--- config.mk ---
export PLATFORM = asap7
export DESIGN_NAME = mpf_vtp_port_client_flat
export DESIGN_NICKNAME = d
export VERILOG_FILES = /design/src/rtl/mpf_vtp_port_client_if.sv /design/src/rtl/mpf_vtp_port_client.sv /design/src/flat_wrapper.sv
export SDC_FILE = /design/constraint.sdc
export NUM_CORES = 1
export LEC_CHECK = 0
export BUFFER_PORTS_ARGS = -buffer_cell BUFx3_ASAP7_75t_R
export CAP_MARGIN = 40
export CORE_MARGIN = 1.5
export CORE_UTILIZATION = 32
export CORNER = BC
export CTS_BUF_LIST = BUFx8_ASAP7_75t_R
export DETAILED_ROUTE_END_ITERATION = 8
export GPL_TIMING_DRIVEN = 0
export PLACE_DENSITY = 0.51
export SLEW_MARGIN = 20
export SYNTH_ARGS = -nofsm -noshare
export SYNTH_HDL_FRONTEND = slang
export SYNTH_SLANG_ARGS = --single-unit
export TNS_END_PERCENT = 50
--- constraint.sdc ---
# times in ps, capacitances in fF
create_clock -name clk -period 415 [get_ports clk]
set_clock_uncertainty 5 [all_clocks]
set_input_delay 41.5 -clock clk [delete_from_list [all_inputs] [get_ports clk]]
set_output_delay 41.5 -clock clk [all_outputs]
set_load 1 [all_outputs]
--- src/rtl/mpf_vtp_port_client_if.sv ---
// -----------------------------------------------------------------------------
// mpf_vtp_pkg / mpf_vtp_port_if
//
// Purpose: shared lookup payload types and the VTP translation port interface.
//   The requester (to_slave) side drives reqEn/req/flags and almostFullFromFIU.
//   It consumes almostFullToAFU, rspValid and rsp. The translation service
//   (to_client) side sees the same signals with the directions reversed.
//
// Signals:
//   reqEn             lookup request strobe (requester -> service)
//   req               lookup payload
//   reqAddrIsVirtual  address needs translation
//   reqIsOrdered      ordered request (fence)
//   almostFullToAFU   service can accept only a few more requests
//   rspValid          lookup response strobe (service -> requester)
//   rsp               response payload
//   almostFullFromFIU requester response buffer is nearly full
// -----------------------------------------------------------------------------
package mpf_vtp_pkg;

    typedef struct packed {
        logic [7:0]  tag;
        logic [47:0] va;
    } t_mpf_vtp_lookup_req;

    typedef struct packed {
        logic [7:0]  tag;
        logic [47:0] pa;
        logic        error;
    } t_mpf_vtp_lookup_rsp;

endpackage

interface mpf_vtp_port_if;
    import mpf_vtp_pkg::*;

    logic                reqEn;
    t_mpf_vtp_lookup_req req;
    logic                reqAddrIsVirtual;
    logic                reqIsOrdered;
    logic                almostFullToAFU;
    logic                rspValid;
    t_mpf_vtp_lookup_rsp rsp;
    logic                almostFullFromFIU;

    modport to_slave (
        output reqEn, req, reqAddrIsVirtual, reqIsOrdered, almostFullFromFIU,
        input  almostFullToAFU, rspValid, rsp
    );

    modport to_client (
        input  reqEn, req, reqAddrIsVirtual, reqIsOrdered, almostFullFromFIU,
        output almostFullToAFU, rspValid, rsp
    );

endinterface

--- src/rtl/mpf_vtp_port_client.sv ---
// -----------------------------------------------------------------------------
// mpf_vtp_port_client
//
// Purpose: client-side driver for one VTP translation port. It buffers AFU
//   lookup requests and issues them under almost-full flow control. It tracks
//   lookups in flight, buffers responses (back-pressuring the port through
//   almostFullFromFIU) and offers a flush/drain handshake to the AFU.
//
// Optional feature macro: MPF_VTP_PORT_CLIENT_STATS_EN
//   When defined, it adds 32-bit wrapping counters stat_req_issued,
//   stat_rsp_recv and stat_af_stall_cycles.
//
// Ports:
//   clk, reset_n           clock, asynchronous active-low reset
//   afu_req_valid/ready    AFU request handshake (ready = room and RUN state)
//   afu_req                lookup payload
//   afu_req_is_virtual     address needs translation
//   afu_req_is_ordered     ordered request; combined with is_virtual it is illegal
//   afu_rsp_valid/ready    AFU response handshake
//   afu_rsp                response payload (head of response FIFO)
//   vtp                    VTP port, requester side
//   flush_req              pulse to start a drain
//   flush_done             one-cycle pulse when the drain finishes
//   outstanding            lookups in flight
//   err_illegal            sticky: virtual+ordered request was dropped
//   err_rsp_overflow       sticky: response dropped on a full FIFO
// -----------------------------------------------------------------------------
module mpf_vtp_port_client
    import mpf_vtp_pkg::*;
#(
    parameter int REQ_DEPTH       = 8,
    parameter int RSP_DEPTH       = 16,
    parameter int MAX_OUTSTANDING = 16,
    parameter int RSP_AF_THRESH   = 4
)(
    input  logic                                    clk,
    input  logic                                    reset_n,
    input  logic                                    afu_req_valid,
    output logic                                    afu_req_ready,
    input  t_mpf_vtp_lookup_req                     afu_req,
    input  logic                                    afu_req_is_virtual,
    input  logic                                    afu_req_is_ordered,
    output logic                                    afu_rsp_valid,
    input  logic                                    afu_rsp_ready,
    output t_mpf_vtp_lookup_rsp                     afu_rsp,
    mpf_vtp_port_if.to_slave                        vtp,
    input  logic                                    flush_req,
    output logic                                    flush_done,
    output logic [$clog2(MAX_OUTSTANDING+1)-1:0]    outstanding,
    output logic                                    err_illegal,
    output logic                                    err_rsp_overflow
`ifdef MPF_VTP_PORT_CLIENT_STATS_EN
    ,
    output logic [31:0]                             stat_req_issued,
    output logic [31:0]                             stat_rsp_recv,
    output logic [31:0]                             stat_af_stall_cycles
`endif
);

    localparam int QAW = $clog2(REQ_DEPTH);
    localparam int RAW = $clog2(RSP_DEPTH);
    localparam int OW  = $clog2(MAX_OUTSTANDING + 1);

    localparam logic [QAW:0]  REQ_FULL_C   = (QAW+1)'(REQ_DEPTH);
    localparam logic [RAW:0]  RSP_FULL_C   = (RAW+1)'(RSP_DEPTH);
    localparam logic [RAW:0]  RSP_THRESH_C = (RAW+1)'(RSP_AF_THRESH);
    localparam logic [OW-1:0] MAX_OUT_C    = OW'(MAX_OUTSTANDING);

    typedef enum logic [1:0] {
        ST_RUN   = 2'd0,
        ST_DRAIN = 2'd1,
        ST_DONE  = 2'd2
    } t_state;

    typedef struct packed {
        t_mpf_vtp_lookup_req req;
        logic                is_virtual;
        logic                is_ordered;
    } t_req_entry;

    // Request FIFO: pointers carry one extra bit so full and empty differ.
    t_req_entry        req_mem_q [REQ_DEPTH];
    logic [QAW:0]      req_wr_q, req_wr_d, req_rd_q, req_rd_d;
    logic [QAW:0]      req_count_d;
    logic              req_empty_s;

    // Response FIFO
    t_mpf_vtp_lookup_rsp rsp_mem_q [RSP_DEPTH];
    logic [RAW:0]      rsp_wr_q, rsp_wr_d, rsp_rd_q, rsp_rd_d;
    logic [RAW:0]      rsp_count_s;
    logic              rsp_full_s;
    logic              rsp_push_s, rsp_pop_s;

    t_state            state_q, state_d;
    logic [OW-1:0]     outstanding_q, outstanding_d;

    logic              accept_s, illegal_s, legal_s;
    logic              issue_ok_s, pop_s, bypass_s, enq_s, issue_s;
    t_req_entry        incoming_s, issue_entry_s;

    // Registered outputs
    logic              req_en_q, req_en_d;
    t_req_entry        req_out_q, req_out_d;
    logic              ready_q, ready_d;
    logic              flush_done_q, flush_done_d;
    logic              err_illegal_q, err_illegal_d;
    logic              err_ovf_q, err_ovf_d;

    assign incoming_s  = '{req: afu_req, is_virtual: afu_req_is_virtual,
                           is_ordered: afu_req_is_ordered};
    assign req_empty_s = (req_wr_q == req_rd_q);
    assign rsp_count_s = rsp_wr_q - rsp_rd_q;
    assign rsp_full_s  = (rsp_count_s == RSP_FULL_C);

    assign accept_s  = afu_req_valid && ready_q;
    assign illegal_s = accept_s && afu_req_is_virtual && afu_req_is_ordered;
    assign legal_s   = accept_s && !illegal_s;

    // almostFullToAFU is honoured in the same cycle; DRAIN keeps issuing.
    assign issue_ok_s = !vtp.almostFullToAFU && (outstanding_q < MAX_OUT_C) &&
                        ((state_q == ST_RUN) || (state_q == ST_DRAIN));
    assign pop_s      = !req_empty_s && issue_ok_s;
    // An empty FIFO lets a new request go straight to the issue registers,
    // giving reqEn in the cycle right after acceptance.
    assign bypass_s   = legal_s && req_empty_s && issue_ok_s;
    assign enq_s      = legal_s && !bypass_s;
    assign issue_s    = pop_s || bypass_s;

    assign rsp_push_s = vtp.rspValid && !rsp_full_s;
    assign rsp_pop_s  = afu_rsp_valid && afu_rsp_ready;

    // Issue source select, FIFO pointer and count updates
    always_comb begin
        issue_entry_s = req_mem_q[req_rd_q[QAW-1:0]];
        if (bypass_s) begin
            issue_entry_s = incoming_s;
        end else begin
            issue_entry_s = req_mem_q[req_rd_q[QAW-1:0]];
        end
        req_wr_d    = req_wr_q + {{QAW{1'b0}}, enq_s};
        req_rd_d    = req_rd_q + {{QAW{1'b0}}, pop_s};
        req_count_d = req_wr_d - req_rd_d;
        rsp_wr_d    = rsp_wr_q + {{RAW{1'b0}}, rsp_push_s};
        rsp_rd_d    = rsp_rd_q + {{RAW{1'b0}}, rsp_pop_s};
    end

    // In-flight counter: +1 on issue, -1 on response, saturating at zero
    always_comb begin
        outstanding_d = outstanding_q;
        if (issue_s && !vtp.rspValid) begin
            outstanding_d = outstanding_q + OW'(1'b1);
        end else if (!issue_s && vtp.rspValid) begin
            if (outstanding_q != '0) begin
                outstanding_d = outstanding_q - OW'(1'b1);
            end else begin
                outstanding_d = outstanding_q;
            end
        end else begin
            outstanding_d = outstanding_q;
        end
    end

    // Flush FSM next state
    always_comb begin
        state_d = state_q;
        case (state_q)
            ST_RUN: begin
                if (flush_req) state_d = ST_DRAIN;
                else           state_d = ST_RUN;
            end
            ST_DRAIN: begin
                if (req_empty_s && (outstanding_q == '0)) state_d = ST_DONE;
                else                                      state_d = ST_DRAIN;
            end
            ST_DONE: state_d = ST_RUN;
            default: state_d = ST_RUN;
        endcase
    end

    // Next values of the registered outputs
    always_comb begin
        req_en_d      = issue_s;
        req_out_d     = req_out_q;
        if (issue_s) begin
            req_out_d = issue_entry_s;
        end else begin
            req_out_d = req_out_q;
        end
        // Ready looks one cycle ahead so it is valid for the next cycle's count
        ready_d       = (state_d == ST_RUN) && (req_count_d != REQ_FULL_C);
        flush_done_d  = (state_q == ST_DRAIN) && (state_d == ST_DONE);
        err_illegal_d = err_illegal_q || illegal_s;
        err_ovf_d     = err_ovf_q || (vtp.rspValid && rsp_full_s);
    end

    // Control state and output registers
    always_ff @(posedge clk or negedge reset_n) begin
        if (!reset_n) begin
            req_wr_q      <= '0;
            req_rd_q      <= '0;
            rsp_wr_q      <= '0;
            rsp_rd_q      <= '0;
            state_q       <= ST_RUN;
            outstanding_q <= '0;
            req_en_q      <= 1'b0;
            req_out_q     <= '0;
            ready_q       <= 1'b0;
            flush_done_q  <= 1'b0;
            err_illegal_q <= 1'b0;
            err_ovf_q     <= 1'b0;
        end else begin
            req_wr_q      <= req_wr_d;
            req_rd_q      <= req_rd_d;
            rsp_wr_q      <= rsp_wr_d;
            rsp_rd_q      <= rsp_rd_d;
            state_q       <= state_d;
            outstanding_q <= outstanding_d;
            req_en_q      <= req_en_d;
            req_out_q     <= req_out_d;
            ready_q       <= ready_d;
            flush_done_q  <= flush_done_d;
            err_illegal_q <= err_illegal_d;
            err_ovf_q     <= err_ovf_d;
        end
    end

    // FIFO storage; contents need no reset since the pointers qualify them
    always_ff @(posedge clk) begin
        if (enq_s) begin
            req_mem_q[req_wr_q[QAW-1:0]] <= incoming_s;
        end
        if (rsp_push_s) begin
            rsp_mem_q[rsp_wr_q[RAW-1:0]] <= vtp.rsp;
        end
    end

    assign vtp.reqEn             = req_en_q;
    assign vtp.req               = req_out_q.req;
    assign vtp.reqAddrIsVirtual  = req_out_q.is_virtual;
    assign vtp.reqIsOrdered      = req_out_q.is_ordered;
    assign vtp.almostFullFromFIU = ((RSP_FULL_C - rsp_count_s) <= RSP_THRESH_C);

    assign afu_req_ready    = ready_q;
    assign afu_rsp_valid    = (rsp_count_s != '0);
    // Payload is masked to zero when empty so it is clean out of reset
    assign afu_rsp          = afu_rsp_valid ? rsp_mem_q[rsp_rd_q[RAW-1:0]] : '0;
    assign flush_done       = flush_done_q;
    assign outstanding      = outstanding_q;
    assign err_illegal      = err_illegal_q;
    assign err_rsp_overflow = err_ovf_q;

`ifdef MPF_VTP_PORT_CLIENT_STATS_EN
    logic [31:0] stat_req_q, stat_rsp_q, stat_stall_q;

    // Event counters, wrapping at 2^32
    always_ff @(posedge clk or negedge reset_n) begin
        if (!reset_n) begin
            stat_req_q   <= 32'd0;
            stat_rsp_q   <= 32'd0;
            stat_stall_q <= 32'd0;
        end else begin
            if (issue_s) stat_req_q <= stat_req_q + 32'd1;
            else         stat_req_q <= stat_req_q;
            if (vtp.rspValid) stat_rsp_q <= stat_rsp_q + 32'd1;
            else              stat_rsp_q <= stat_rsp_q;
            if (!req_empty_s && vtp.almostFullToAFU) stat_stall_q <= stat_stall_q + 32'd1;
            else                                     stat_stall_q <= stat_stall_q;
        end
    end

    assign stat_req_issued      = stat_req_q;
    assign stat_rsp_recv        = stat_rsp_q;
    assign stat_af_stall_cycles = stat_stall_q;
`endif

endmodule
--- src/flat_wrapper.sv ---
// flat-port wrapper written by rule: the top's interface ports become plain ports
module mpf_vtp_port_client_flat import mpf_vtp_pkg::*;
#(
    parameter int REQ_DEPTH       = 8,
    parameter int RSP_DEPTH       = 16,
    parameter int MAX_OUTSTANDING = 16,
    parameter int RSP_AF_THRESH   = 4
)
  (clk, reset_n, afu_req_valid, afu_req_ready, afu_req, afu_req_is_virtual, afu_req_is_ordered, afu_rsp_valid, afu_rsp_ready, afu_rsp, flush_req, flush_done, outstanding, err_illegal, err_rsp_overflow, vtp_reqEn, vtp_req, vtp_reqAddrIsVirtual, vtp_reqIsOrdered, vtp_almostFullFromFIU, vtp_almostFullToAFU, vtp_rspValid, vtp_rsp);
  mpf_vtp_port_if vtp_i ();
  input  logic clk;
  input  logic reset_n;
  input  logic afu_req_valid;
  output logic afu_req_ready;
  input  t_mpf_vtp_lookup_req afu_req;
  input  logic afu_req_is_virtual;
  input  logic afu_req_is_ordered;
  output logic afu_rsp_valid;
  input  logic afu_rsp_ready;
  output t_mpf_vtp_lookup_rsp afu_rsp;
  input  logic flush_req;
  output logic flush_done;
  output logic [$clog2(MAX_OUTSTANDING+1)-1:0] outstanding;
  output logic err_illegal;
  output logic err_rsp_overflow;
  output wire logic [$bits(vtp_i.reqEn)-1:0] vtp_reqEn;
  output wire logic [$bits(vtp_i.req)-1:0] vtp_req;
  output wire logic [$bits(vtp_i.reqAddrIsVirtual)-1:0] vtp_reqAddrIsVirtual;
  output wire logic [$bits(vtp_i.reqIsOrdered)-1:0] vtp_reqIsOrdered;
  output wire logic [$bits(vtp_i.almostFullFromFIU)-1:0] vtp_almostFullFromFIU;
  input wire logic [$bits(vtp_i.almostFullToAFU)-1:0] vtp_almostFullToAFU;
  input wire logic [$bits(vtp_i.rspValid)-1:0] vtp_rspValid;
  input wire logic [$bits(vtp_i.rsp)-1:0] vtp_rsp;
  assign vtp_reqEn = vtp_i.reqEn;
  assign vtp_req = vtp_i.req;
  assign vtp_reqAddrIsVirtual = vtp_i.reqAddrIsVirtual;
  assign vtp_reqIsOrdered = vtp_i.reqIsOrdered;
  assign vtp_almostFullFromFIU = vtp_i.almostFullFromFIU;
  assign vtp_i.almostFullToAFU = vtp_almostFullToAFU;
  assign vtp_i.rspValid = vtp_rspValid;
  assign vtp_i.rsp = vtp_rsp;
  mpf_vtp_port_client #(.REQ_DEPTH(REQ_DEPTH), .RSP_DEPTH(RSP_DEPTH), .MAX_OUTSTANDING(MAX_OUTSTANDING), .RSP_AF_THRESH(RSP_AF_THRESH)) u_core (.clk(clk), .reset_n(reset_n), .afu_req_valid(afu_req_valid), .afu_req_ready(afu_req_ready), .afu_req(afu_req), .afu_req_is_virtual(afu_req_is_virtual), .afu_req_is_ordered(afu_req_is_ordered), .afu_rsp_valid(afu_rsp_valid), .afu_rsp_ready(afu_rsp_ready), .afu_rsp(afu_rsp), .vtp(vtp_i), .flush_req(flush_req), .flush_done(flush_done), .outstanding(outstanding), .err_illegal(err_illegal), .err_rsp_overflow(err_rsp_overflow));
endmodule
==> impl_results.md, run 1 <==
- Status: finished clean
- Inserted Clock Buffers: around 180
- Ys async rst share: around 5.9%
- Total track usage: between 10% and 20%
- Psw: 0.0120 W
- Synth top area cells: DFFHQNx1 (40%), NAND2x1 (11%), OA21x2 (8.5%), AO21x1 (8.5%), OA211x2 (7.0%)
- Sw Share: 36.5%
- Post-Synthesis Cell Area: 996 sq um
- FF+latch count, synth: ~1500
- Hold Vio Cnt, Final: 0
- Synth unique cells: 36
- Placer Congestion: between 0.6 and 0.7
- Clk network pwr share: between 10% and 20%
- DR vias/cell: 8.46
- Area of the multi-input gates: ~480 sq um
- Antenna-violating nets left: 0
- Period utilization: between 90 and 100%
- Number of top-level pins: between 200 and 250
- CP Class: reg -> out
- Routed len/inst: just over 4 um
- Pwr/cell area: about 29000 nW/um^2
- Syn Area/Cell: 0.127 sq um
- Post-route setup slack: 2.19 ps
- Nets: approximately 9200
- ANT cells: 0
- Crit path capture type: primary output
- Hold WS: ~15 ps
- Final HPWL DP: between 20 and 30 mm
- Rel. slew slack: 55.2%
- Required @ worst endpoint: about 370 ps
- Initial Util: roughly a third
- Final setup vio count: 0
- Reported max-cap violation count: 0
- Minimum clock period: between 400 and 500 ps
- Max IR drop VDD: around 9.6 mV
- Seq. cell area: ~430 sq um
- Pre-antenna DRT Iters: 4
- Reg power frac: 35.9%
- Crit path max fanout: 10
- Reg clk slew, reported paths: around 13 ps
- Share of cells above drive strength 1: around two fifths
- Chip Height: roughly 59 um
- Top_reg_cell synth: DFFHQNx1
- Root buf cell: BUFx8
- Grt total ovfl: 0
- Initial DRC Count: roughly 1700
- Post-synthesis sequential area ratio: a little over two fifths
- Commonest cells post-synth: DFFHQNx1 (1376), NAND2x1 (1200), AO21x1 (965)
- Number of port buffers: between 150 and 200
- Max-slew violation count: 0
- Worst Hold Class: in -> reg
- Combinational share of power: 50.7%
- Critical path arrival: 366 ps
- Vias in the first global route: just under 70000
- Synth Instances: between 7000 and 8000
- P_int: approximately 0.021 W
- RSZ-0062 raised after global routing: yes
- Total wire length: 40.4 mm
- Worst-Skew Late Latency: just under 100 ps
- Synth-to-layout area growth: 13.9%
- Synth top area share: between 40% and 50%
- Place WS: -2.87 ps
- Drt drc: 0
- Die X: 58.8 um
- Synth warn: 1
- Core box area: between 3000 and 4000 sq um
- Largest net degree at the start of global routing: 38
- Fillers: approximately 15000
- Fmax: around 2400 MHz
- Count leader, synth: DFFHQNx1
- CP startpoint kind: register
- Via count: ~83000
- Setup_tns: 0 ps
- Worst slew pin tran: about 140 ps
- Lkg Pwr: 721 nW
- H-Tree Depth: 4
- Total clock sinks: 1463
- Cell taking the most area after synthesis: DFFHQNx1
- CTS tree: built
- DIE AREA: ~3500 sq um
- First-pass GRT wire length: ~53 mm
- Num rows: about 200
- Clock tree buffer depth: 4
[power by group through the flow]
stage / clock network, W / registers (W) / logic (W)
after global placement: 0 / 0.0120 / 0.0157
after floorplan: 0 / 0.0118 / 0.0121
after detailed placement: 0 / 0.0120 / 0.0157
after global routing: 0.00459 / 0.0119 / 0.0171
after CTS: 0.00441 / 0.0118 / 0.0163
final: 0.00441 / 0.0118 / 0.0167
[metrics by stage]
step                power, W  util (%)  instance area (sq um)  std cells
global placement      0.0276      33.4                   1030       8761
detailed placement    0.0277      33.4                   1040       8763
global route          0.0336      36.6                   1130       9785
floorplan             0.0239         -                   1000       7950
CTS                   0.0325      36.5                   1130       9780
finish                0.0329      36.6                   1130       9785
[layout make-up]
type | count | area share [%]
tie cells | 87 | 0.335
well taps | 620 | 1.59
inverters | 609 | 2.36
plain buffers | 744 | 5.28
clock inverters | 101 | 0.465
multi-input cells | 5046 | 42.3
repair buffers | 906 | 6.18
flip-flops and latches | 1463 | 38.3
clock buffers | 209 | 3.22
[final timing paths]
check                                         from                        to  slack, ps  depth (start not counted)
min in group asynchronous                  reset_n        u_core.err_illegal         21                          7
worst max-delay path            u_core.rsp_rd_q[2]               afu_rsp[10]          2                          6
worst max register to register  u_core.rsp_wr_q[1]  u_core.rsp_mem_q[15][49]          3                         11
max in group asynchronous                  reset_n        u_core.vtp.req[18]        265                          9
worst min register to register  u_core.vtp.req[52]        u_core.vtp.req[52]         35                          1
worst min-delay path                    vtp_rsp[7]    u_core.rsp_mem_q[6][7]         15                          6
[per-layer routing]
metal  wire, um  GRT usage (%)  up-vias
M2        15000           30.2    47299
M7            0              0        -
M3        19100           27.0     6494
M6           46         0.0905        0
M5         1290           2.79       26
M1            -              -    28227
M4         4960           5.10      784
[repair_timing]
action                                   CTS  global route
hold endpoints to repair                1501             0
resized for setup                        120            35
endpoints found under the setup margin    68            69
cloned                                     1             2
pin swaps                                  8             9
setup buffers                             10             3
hold buffers                             697             0
[worst max-delay path, cell delays in order (launching register included)]
cell and delay (ps):
DFFASRHQNx1 55, BUFx2 30, BUFx2 43, BUFx2 52, AND3x1 31, OA21x2 22, BUFx3 16
[state kept, by name (all words and copies together), names as in the netlist]
signal	flops
u_core.req_mem_q	464
u_core.vtp.reqIsOrdered	1
u_core.afu_req_ready	1
u_core.req_rd_q	4
u_core.err_illegal	1
u_core.rsp_rd_q	5
u_core.req_wr_q	4
u_core.vtp.reqEn	1
u_core.flush_done	1
u_core.vtp.req	56
u_core.rsp_wr_q	5
u_core.outstanding	5
u_core.state_q	1
u_core.rsp_mem_q	912
u_core.err_rsp_overflow	1
u_core.vtp.reqAddrIsVirtual	1
[cells by family after synthesis]
family	Yosys count	synth area share, %
AOI/OAI and AO/OA	2539	25.7
xor gates and xnor gates	32	0.515
DFF	1463	43.6
other	1	0.00439
adders and majority gates	2	0.0410
and+or+nand+nor	2473	21.8
buffers and inverters	1354	8.35
[cell usage in the layout, fill, tap and decap left out, drive strengths merged, types with 10 or more instances in the layout]
cell type / instances
DFFASRHQN: 87
NAND2: 1200
AO21: 965
INV: 709
AND2: 248
OA211: 594
DFFHQN: 1376
OR3: 220
BUF: 1859
AND3: 139
OA21: 834
OR2: 21
XNOR2: 24
OAI21: 99
NOR2: 611
AND4: 10
AOI21: 22
AO32: 18
OR4: 18
TIEHI: 87
No activity file was read; power rests on OpenSTA's default activity.
==> run 2, diff against run 1 <==
--- a/config.mk
+++ b/config.mk
@@ -7,13 +7,15 @@
 export LEC_CHECK = 0
 export BUFFER_PORTS_ARGS = -buffer_cell BUFx3_ASAP7_75t_R
 export CAP_MARGIN = 40
+export CELL_PAD_IN_SITES_DETAIL_PLACEMENT = 1
+export CELL_PAD_IN_SITES_GLOBAL_PLACEMENT = 2
 export CORE_MARGIN = 1.5
 export CORE_UTILIZATION = 32
 export CORNER = BC
 export CTS_BUF_LIST = BUFx8_ASAP7_75t_R
 export DETAILED_ROUTE_END_ITERATION = 8
 export GPL_TIMING_DRIVEN = 0
-export PLACE_DENSITY = 0.51
+export PLACE_DENSITY = 0.68
 export SLEW_MARGIN = 20
 export SYNTH_ARGS = -nofsm -noshare
 export SYNTH_HDL_FRONTEND = slang
==> run 2 against run 1 <==
The run now ends with negative setup slack unresolved. Clock-buffer cell count is 20 higher. Clock power up 5.4%. Sequential power about the same. Sequential share of layout area decreased by 0.061 points. Routed wire length increased by 4.7%. Cell count is 0.14% higher. Critical endpoint is now afu_rsp[2]. Largest cell class unchanged. Largest power group unchanged.
==> impl_results.md, run 2 (same netlist as run 1, synthesis figures left out) <==
- Clk network pwr share: between 10% and 20%
- Pwr/cell area: about 29000 nW/um^2
- Critical path arrival: between 300 and 400 ps
- RSZ-0062 raised after global routing: yes
- Number of port buffers: about 190
- Hold WS: about 15 ps
- Antenna-violating nets left: 0
- DIE AREA: 3460 sq um
- Hold Vio Cnt, Final: 0
- Crit path capture type: primary output
- Max-slew violation count: 0
- CTS tree: built
- Worst-Skew Late Latency: about 100 ps
- Final HPWL DP: 28.4 mm
- CP startpoint kind: register
- Lkg Pwr: just over 700 nW
- Most common cell after layout, fill and taps aside: DFFHQNx1
- Initial Util: 32.1%
- Post-route setup slack: -7.62 ps
- Number of flip-flops in the largest register: around 910
- Hold_sp: vtp_rsp[11]
- Final setup vio count: around 40
- Nets: between 9000 and 10000
- DR vias/cell: around 8.5
- Pre-antenna DRT Iters: 4
- Largest net degree at the start of global routing: 40
- Drt drc: 0
- Core box area: between 3000 and 4000 sq um
- Routed len/inst: 4.32 um
- Root buf cell: BUFx8
- H-Tree Depth: 4
- Max IR drop VDD: 7.99 mV
- R2r worst-path depth: 12
- Die X: slightly below 60 um
- Reported max-cap violation count: 0
- Minimum clock period: about 420 ps
- Grt total ovfl: 0
- Crit path max fanout: 6
- Combinational share of power: between 50% and 60%
- Total wire length: 42.3 mm
- Reg clk slew, reported paths: around 12 ps
- Synth-to-layout area growth: 14.1%
- Fin area: around 1100 sq um
- Setup_tns: -103 ps
- Min-Delay Path Depth: 6
- Rel. slew slack: slightly below 60%
- Num rows: 206
- Worst Hold Class: in -> reg
- Total clock sinks: about 1500
- Fmax: ~2400 MHz
- Number of top-level pins: roughly 250
- Share of cells above drive strength 1: between 30% and 40%
- Total track usage: between 10% and 20%
- Reg power frac: a little over a third
- CP startpoint: u_core.rsp_rd_q[0]
- CP Class: reg -> out
- Vias in the first global route: just over 70000
- Most frequent cells in the layout: DFFHQNx1 (1376), BUFx2 (1299), NAND2x1 (1198)
- Placer Congestion: roughly 0.61
- Psw: between 0.01 and 0.015 W
- Power, Total: 0.0332 W
- Inserted Clock Buffers: 187
- Fillers: between 15000 and 20000
- Sw Share: a little over a third
- Status: finished with violations
- Failing checks: negative setup slack
- Worst r2r src: u_core.rsp_wr_q[0]
- First-pass GRT wire length: 55.3 mm
- Period utilization: 102%
- P_int: about 0.021 W
- Area after DPL: roughly 1000 sq um
- Clock tree buffer depth: 4
- Initial DRC Count: approximately 1800
- Via count: about 83000
- Worst slew pin tran: 136 ps
- ANT cells: 0
- Required @ worst endpoint: approximately 370 ps
- Chip Height: 58.8 um
run 2: area by class of cell:
| type | count | area (sq um) | area share, % |
|---|---|---|---|
| Clock inverter | 96 | 4.87 | 0.428 |
| Tie cell | 87 | 3.81 | 0.335 |
| Timing Repair Buffer | 904 | 69.8 | 6.14 |
| Inverter | 609 | 26.8 | 2.36 |
| Clock buffer | 229 | 40.1 | 3.53 |
| Buffer | 745 | 58.8 | 5.18 |
| Multi-Input combinational cell | 5046 | 480 | 42.2 |
| Sequential cell | 1463 | 434 | 38.2 |
| Tap cell | 620 | 18.1 | 1.59 |
run 2: metrics by stage:
stage | setup WS, ps | instances | util, %
final | -7.62 | 9799 | 36.6
after global routing | -21.9 | 9799 | 36.6
after CTS | -16.9 | 9791 | 36.6
after detailed placement | -12.8 | 8763 | 33.4
after global placement | -10.8 | 8761 | 33.4
after floorplan | 97.4 | 7950 | -
run 2: per-layer routing:
layer,vias to the layer above,GRT usage [%],wire [um]
M1,28246,-,-
M2,48447,32.3,16400
M3,5727,28.5,20000
M4,743,4.83,4620
M5,14,2.58,1190
M6,2,0,32
M7,-,0.0238,8
run 2: critical path: stages, from the launching register on:
cell,delay [ps]
DFFASRHQNx1,40
BUFx3,20
INVx4,8
OA211x2,31
OR3x1,24
AND4x1,15
OA31x2,22
BUFx6f,16
NAND2x2,9
BUFx6f,16
BUFx12f,17
OA21x2,24
BUFx3,16
run 2: final timing paths:
| path | end | slack (ps) |
|---|---|---|
| worst min-delay path | u_core.rsp_mem_q[13][11] | 15 |
| min in group asynchronous | u_core.outstanding[1] | 26 |
| max in group asynchronous | u_core.vtp.req[17] | 319 |
| worst max register to register | u_core.rsp_mem_q[15][47] | 8 |
| worst max-delay path | afu_rsp[2] | -8 |
| worst min register to register | u_core.vtp.req[45] | 35 |
run 2: repair_timing:
| item | 4_1_cts | 5_1_grt |
|---|---|---|
| resized for setup | 104 | 18 |
| setup endpoints to repair | 69 | 69 |
| gates cloned | 1 | 1 |
| setup buffers | 8 | 7 |
| endpoints found under the hold margin | 1538 | 0 |
| hold buffers | 694 | 0 |
| pin swaps | 6 | 5 |
run 2: power groups by stage:
| stage | logic, W | clock network [W] | registers [W] |
|---|---|---|---|
| 3_5_place_dp | 0.0159 | 0 | 0.0120 |
| 3_3_place_gp | 0.0158 | 0 | 0.0120 |
| 5_1_grt | 0.0171 | 0.00484 | 0.0119 |
| 2_1_floorplan | 0.0121 | 0 | 0.0118 |
| 4_1_cts | 0.0165 | 0.00466 | 0.0118 |
| 6_report | 0.0167 | 0.00465 | 0.0118 |
==> run 3, diff against run 2 <==
==> constraint.sdc (replaced) <==
# times in ps, capacitances in fF
create_clock -name clk -period 535 [get_ports clk]
set_clock_uncertainty 5 [all_clocks]
set_input_delay 53.5 -clock clk [delete_from_list [all_inputs] [get_ports clk]]
set_output_delay 53.5 -clock clk [all_outputs]
set_load 1 [all_outputs]
==> run 3 against run 2 <==
Flip-flop and latch count unchanged. Sequential share of layout area increased by 0.49 points. Routed wire length decreased by 0.19%. Register-to-register slack improved by 86 ps. The flow now finishes without violations. Non-clock buffer count decreased by 139.
==> impl_results.md, run 3 (same netlist as run 1, synthesis figures left out) <==
- Antenna-violating nets left: 0
- Fmax: approximately 1900 MHz
- Minimum clock period: approximately 520 ps
- Fillers: roughly 18000
- Pwr/cell area: around 23000 nW/um^2
- Post-route setup slack: 14.0 ps
- Place WS: 107 ps
- Final setup vio count: 0
- RSZ-0062 raised after global routing: no
- Util after Layout: approximately 36%
- Grt total ovfl: 0
- Num rows: 206
- Critical Path Stages: 11
- R2r worst-path depth: 10
- Nets: about 9000
- Seq. cell area: 434 sq um
- Slowest cell delay on critical path: 48 ps
- Chip Height: just under 60 um
- Setup_tns: 0 ps
- Crit path max fanout: 10
- Combinational share of power: 50.0%
- Routed len/inst: between 4 and 5 um
- Buf+Inv Stages, Crit Path: 5
- Critical Path Slowest Stage Cell: NAND2x1
- Synth-to-layout area growth: 12.6%
- Initial Util: about a third
- Max-slew violation count: 0
- First-pass GRT wire length: 55.1 mm
- # Post-CTS Setup Buffers: 0
- Max IR drop VDD: 6.10 mV
- Final HPWL DP: between 20 and 30 mm
- Sw Share: ~37%
- CP delay by family, top: buffers and inverters
- Cell Chain, Critical Path: BUFx3 > INVx2 > OA211x2 > OR3x1 > AND4x1 > OA31x2 > BUFx2 > NAND2x1 > BUFx2 > AND3x1 > BUFx3
- Largest net degree at the start of global routing: 40
- CP startpoint kind: register
- Via count: between 80000 and 90000
- Period utilization: approximately 97%
- Drt drc: 0
- Reg2Reg Setup Slack: around 95 ps
- Worst-Skew Late Latency: 101 ps
- Reported max-cap violation count: 0
- Inserted Clock Buffers: 187
- DR vias/cell: about 8.6
- Share of cells above drive strength 1: 38.6%
- Area of the multi-input gates: around 480 sq um
- DIE AREA: 3460 sq um
- Pre-antenna DRT Iters: 4
- CTS resizes: 0
- Worst slew pin tran: between 100 and 150 ps
- Total clock sinks: 1463
- DR WL M3: roughly 20 mm
- WL M4: roughly 4.5 mm
- Most frequent cells in the layout: DFFHQNx1 (1376), BUFx2 (1228), NAND2x1 (1200)
- Vias in the first global route: about 71000
- Clock tree buffer depth: 4
- Required @ worst endpoint: 477 ps
- Power, Total: 0.0255 W
- Root buf cell: BUFx8
- Psw: between 0.009 and 0.01 W
- Number of flip-flops in the largest register: between 900 and 1000
- Critical path arrival: between 400 and 500 ps
- Crit path capture type: primary output
- Lkg Pwr: approximately 700 nW
- Placer Congestion: 0.609
- Core box area: 3100 sq um
- Worst Hold Class: in -> async
- Rel. slew slack: just under 60%
- Most common cell after layout, fill and taps aside: DFFHQNx1
- P_int: roughly 0.016 W
- Routed M2 length: approximately 17 mm
- ANT cells: 0
- Total track usage: approximately 14%
- Number of top-level pins: ~250
- CTS tree: built
- H-Tree Depth: 4
- CP Class: reg -> out
- Hold WS: ~15 ps
- Initial DRC Count: between 1500 and 2000
- Status: finished clean
- Hold Vio Cnt, Final: 0
- CTS Hold Buffers Added: 572
- Reg power frac: between 30 and 40%
- Clk network pwr share: about 14%
- Die X: between 50 and 60 um
- Number of port buffers: 191
- Total wire length: 42.2 mm
- Reg clk slew, reported paths: between 10 and 15 ps
-- run 3: cell count changes in the layout (fill, tap and decap cells not counted), sizes merged --
cell and delta:
BUF -139
-- run 3: path summary, 6_finish.rpt --
| kind | start | endpoint |
|---|---|---|
| min in group clk | vtp_rsp[11] | u_core.rsp_mem_q[13][11] |
| worst min-delay path | reset_n | u_core.outstanding[0] |
| max in group asynchronous | reset_n | u_core.vtp.req[17] |
| worst min register to register | u_core.vtp.req[45] | u_core.vtp.req[45] |
| worst max-delay path | u_core.rsp_rd_q[0] | afu_rsp[56] |
| worst max register to register | u_core.rsp_wr_q[1] | u_core.rsp_mem_q[15][47] |
-- run 3: area by class of cell --
type	instances	share of cell area, %
multi-input combinational	5046	42.7
sequential	1463	38.7
buffer	745	5.03
clock inverter	96	0.434
clock buffer	229	3.57
timing repair buffer	765	5.26
inverter	609	2.38
tie	87	0.339
tap	620	1.61
-- run 3: power groups by stage --
stage | sequential (W) | combinational (W) | clock, W
floorplan | 0.00916 | 0.00941 | 0
global placement | 0.00927 | 0.0122 | 0
detailed placement | 0.00929 | 0.0123 | 0
CTS | 0.00916 | 0.0126 | 0.00361
global route | 0.00927 | 0.0131 | 0.00376
finish | 0.00917 | 0.0128 | 0.00361
-- run 3: worst min-delay path: cells and delay by family --
kind | cells | cell delay (ps)
buffers and inverters | 6 | 94
-- run 3: metal layers --
| metal | GRT usage, % | share of wire [%] | up-vias |
|---|---|---|---|
| M7 | 0 | 0.028 | - |
| M6 | 0 | 0.040 | 4 |
| M5 | 2.64 | 2.8 | 18 |
| M4 | 4.90 | 11 | 725 |
| M3 | 28.3 | 47 | 5626 |
| M2 | 32.1 | 39 | 48447 |
| M1 | - | - | 27967 |
-- run 3: through the flow --
step | cells | cell area (sq um)
final | 9660 | 1120
after global routing | 9660 | 1120
after CTS | 9660 | 1120
after global placement | 8761 | 1030
after detailed placement | 8763 | 1040
after floorplan | 7950 | 1000
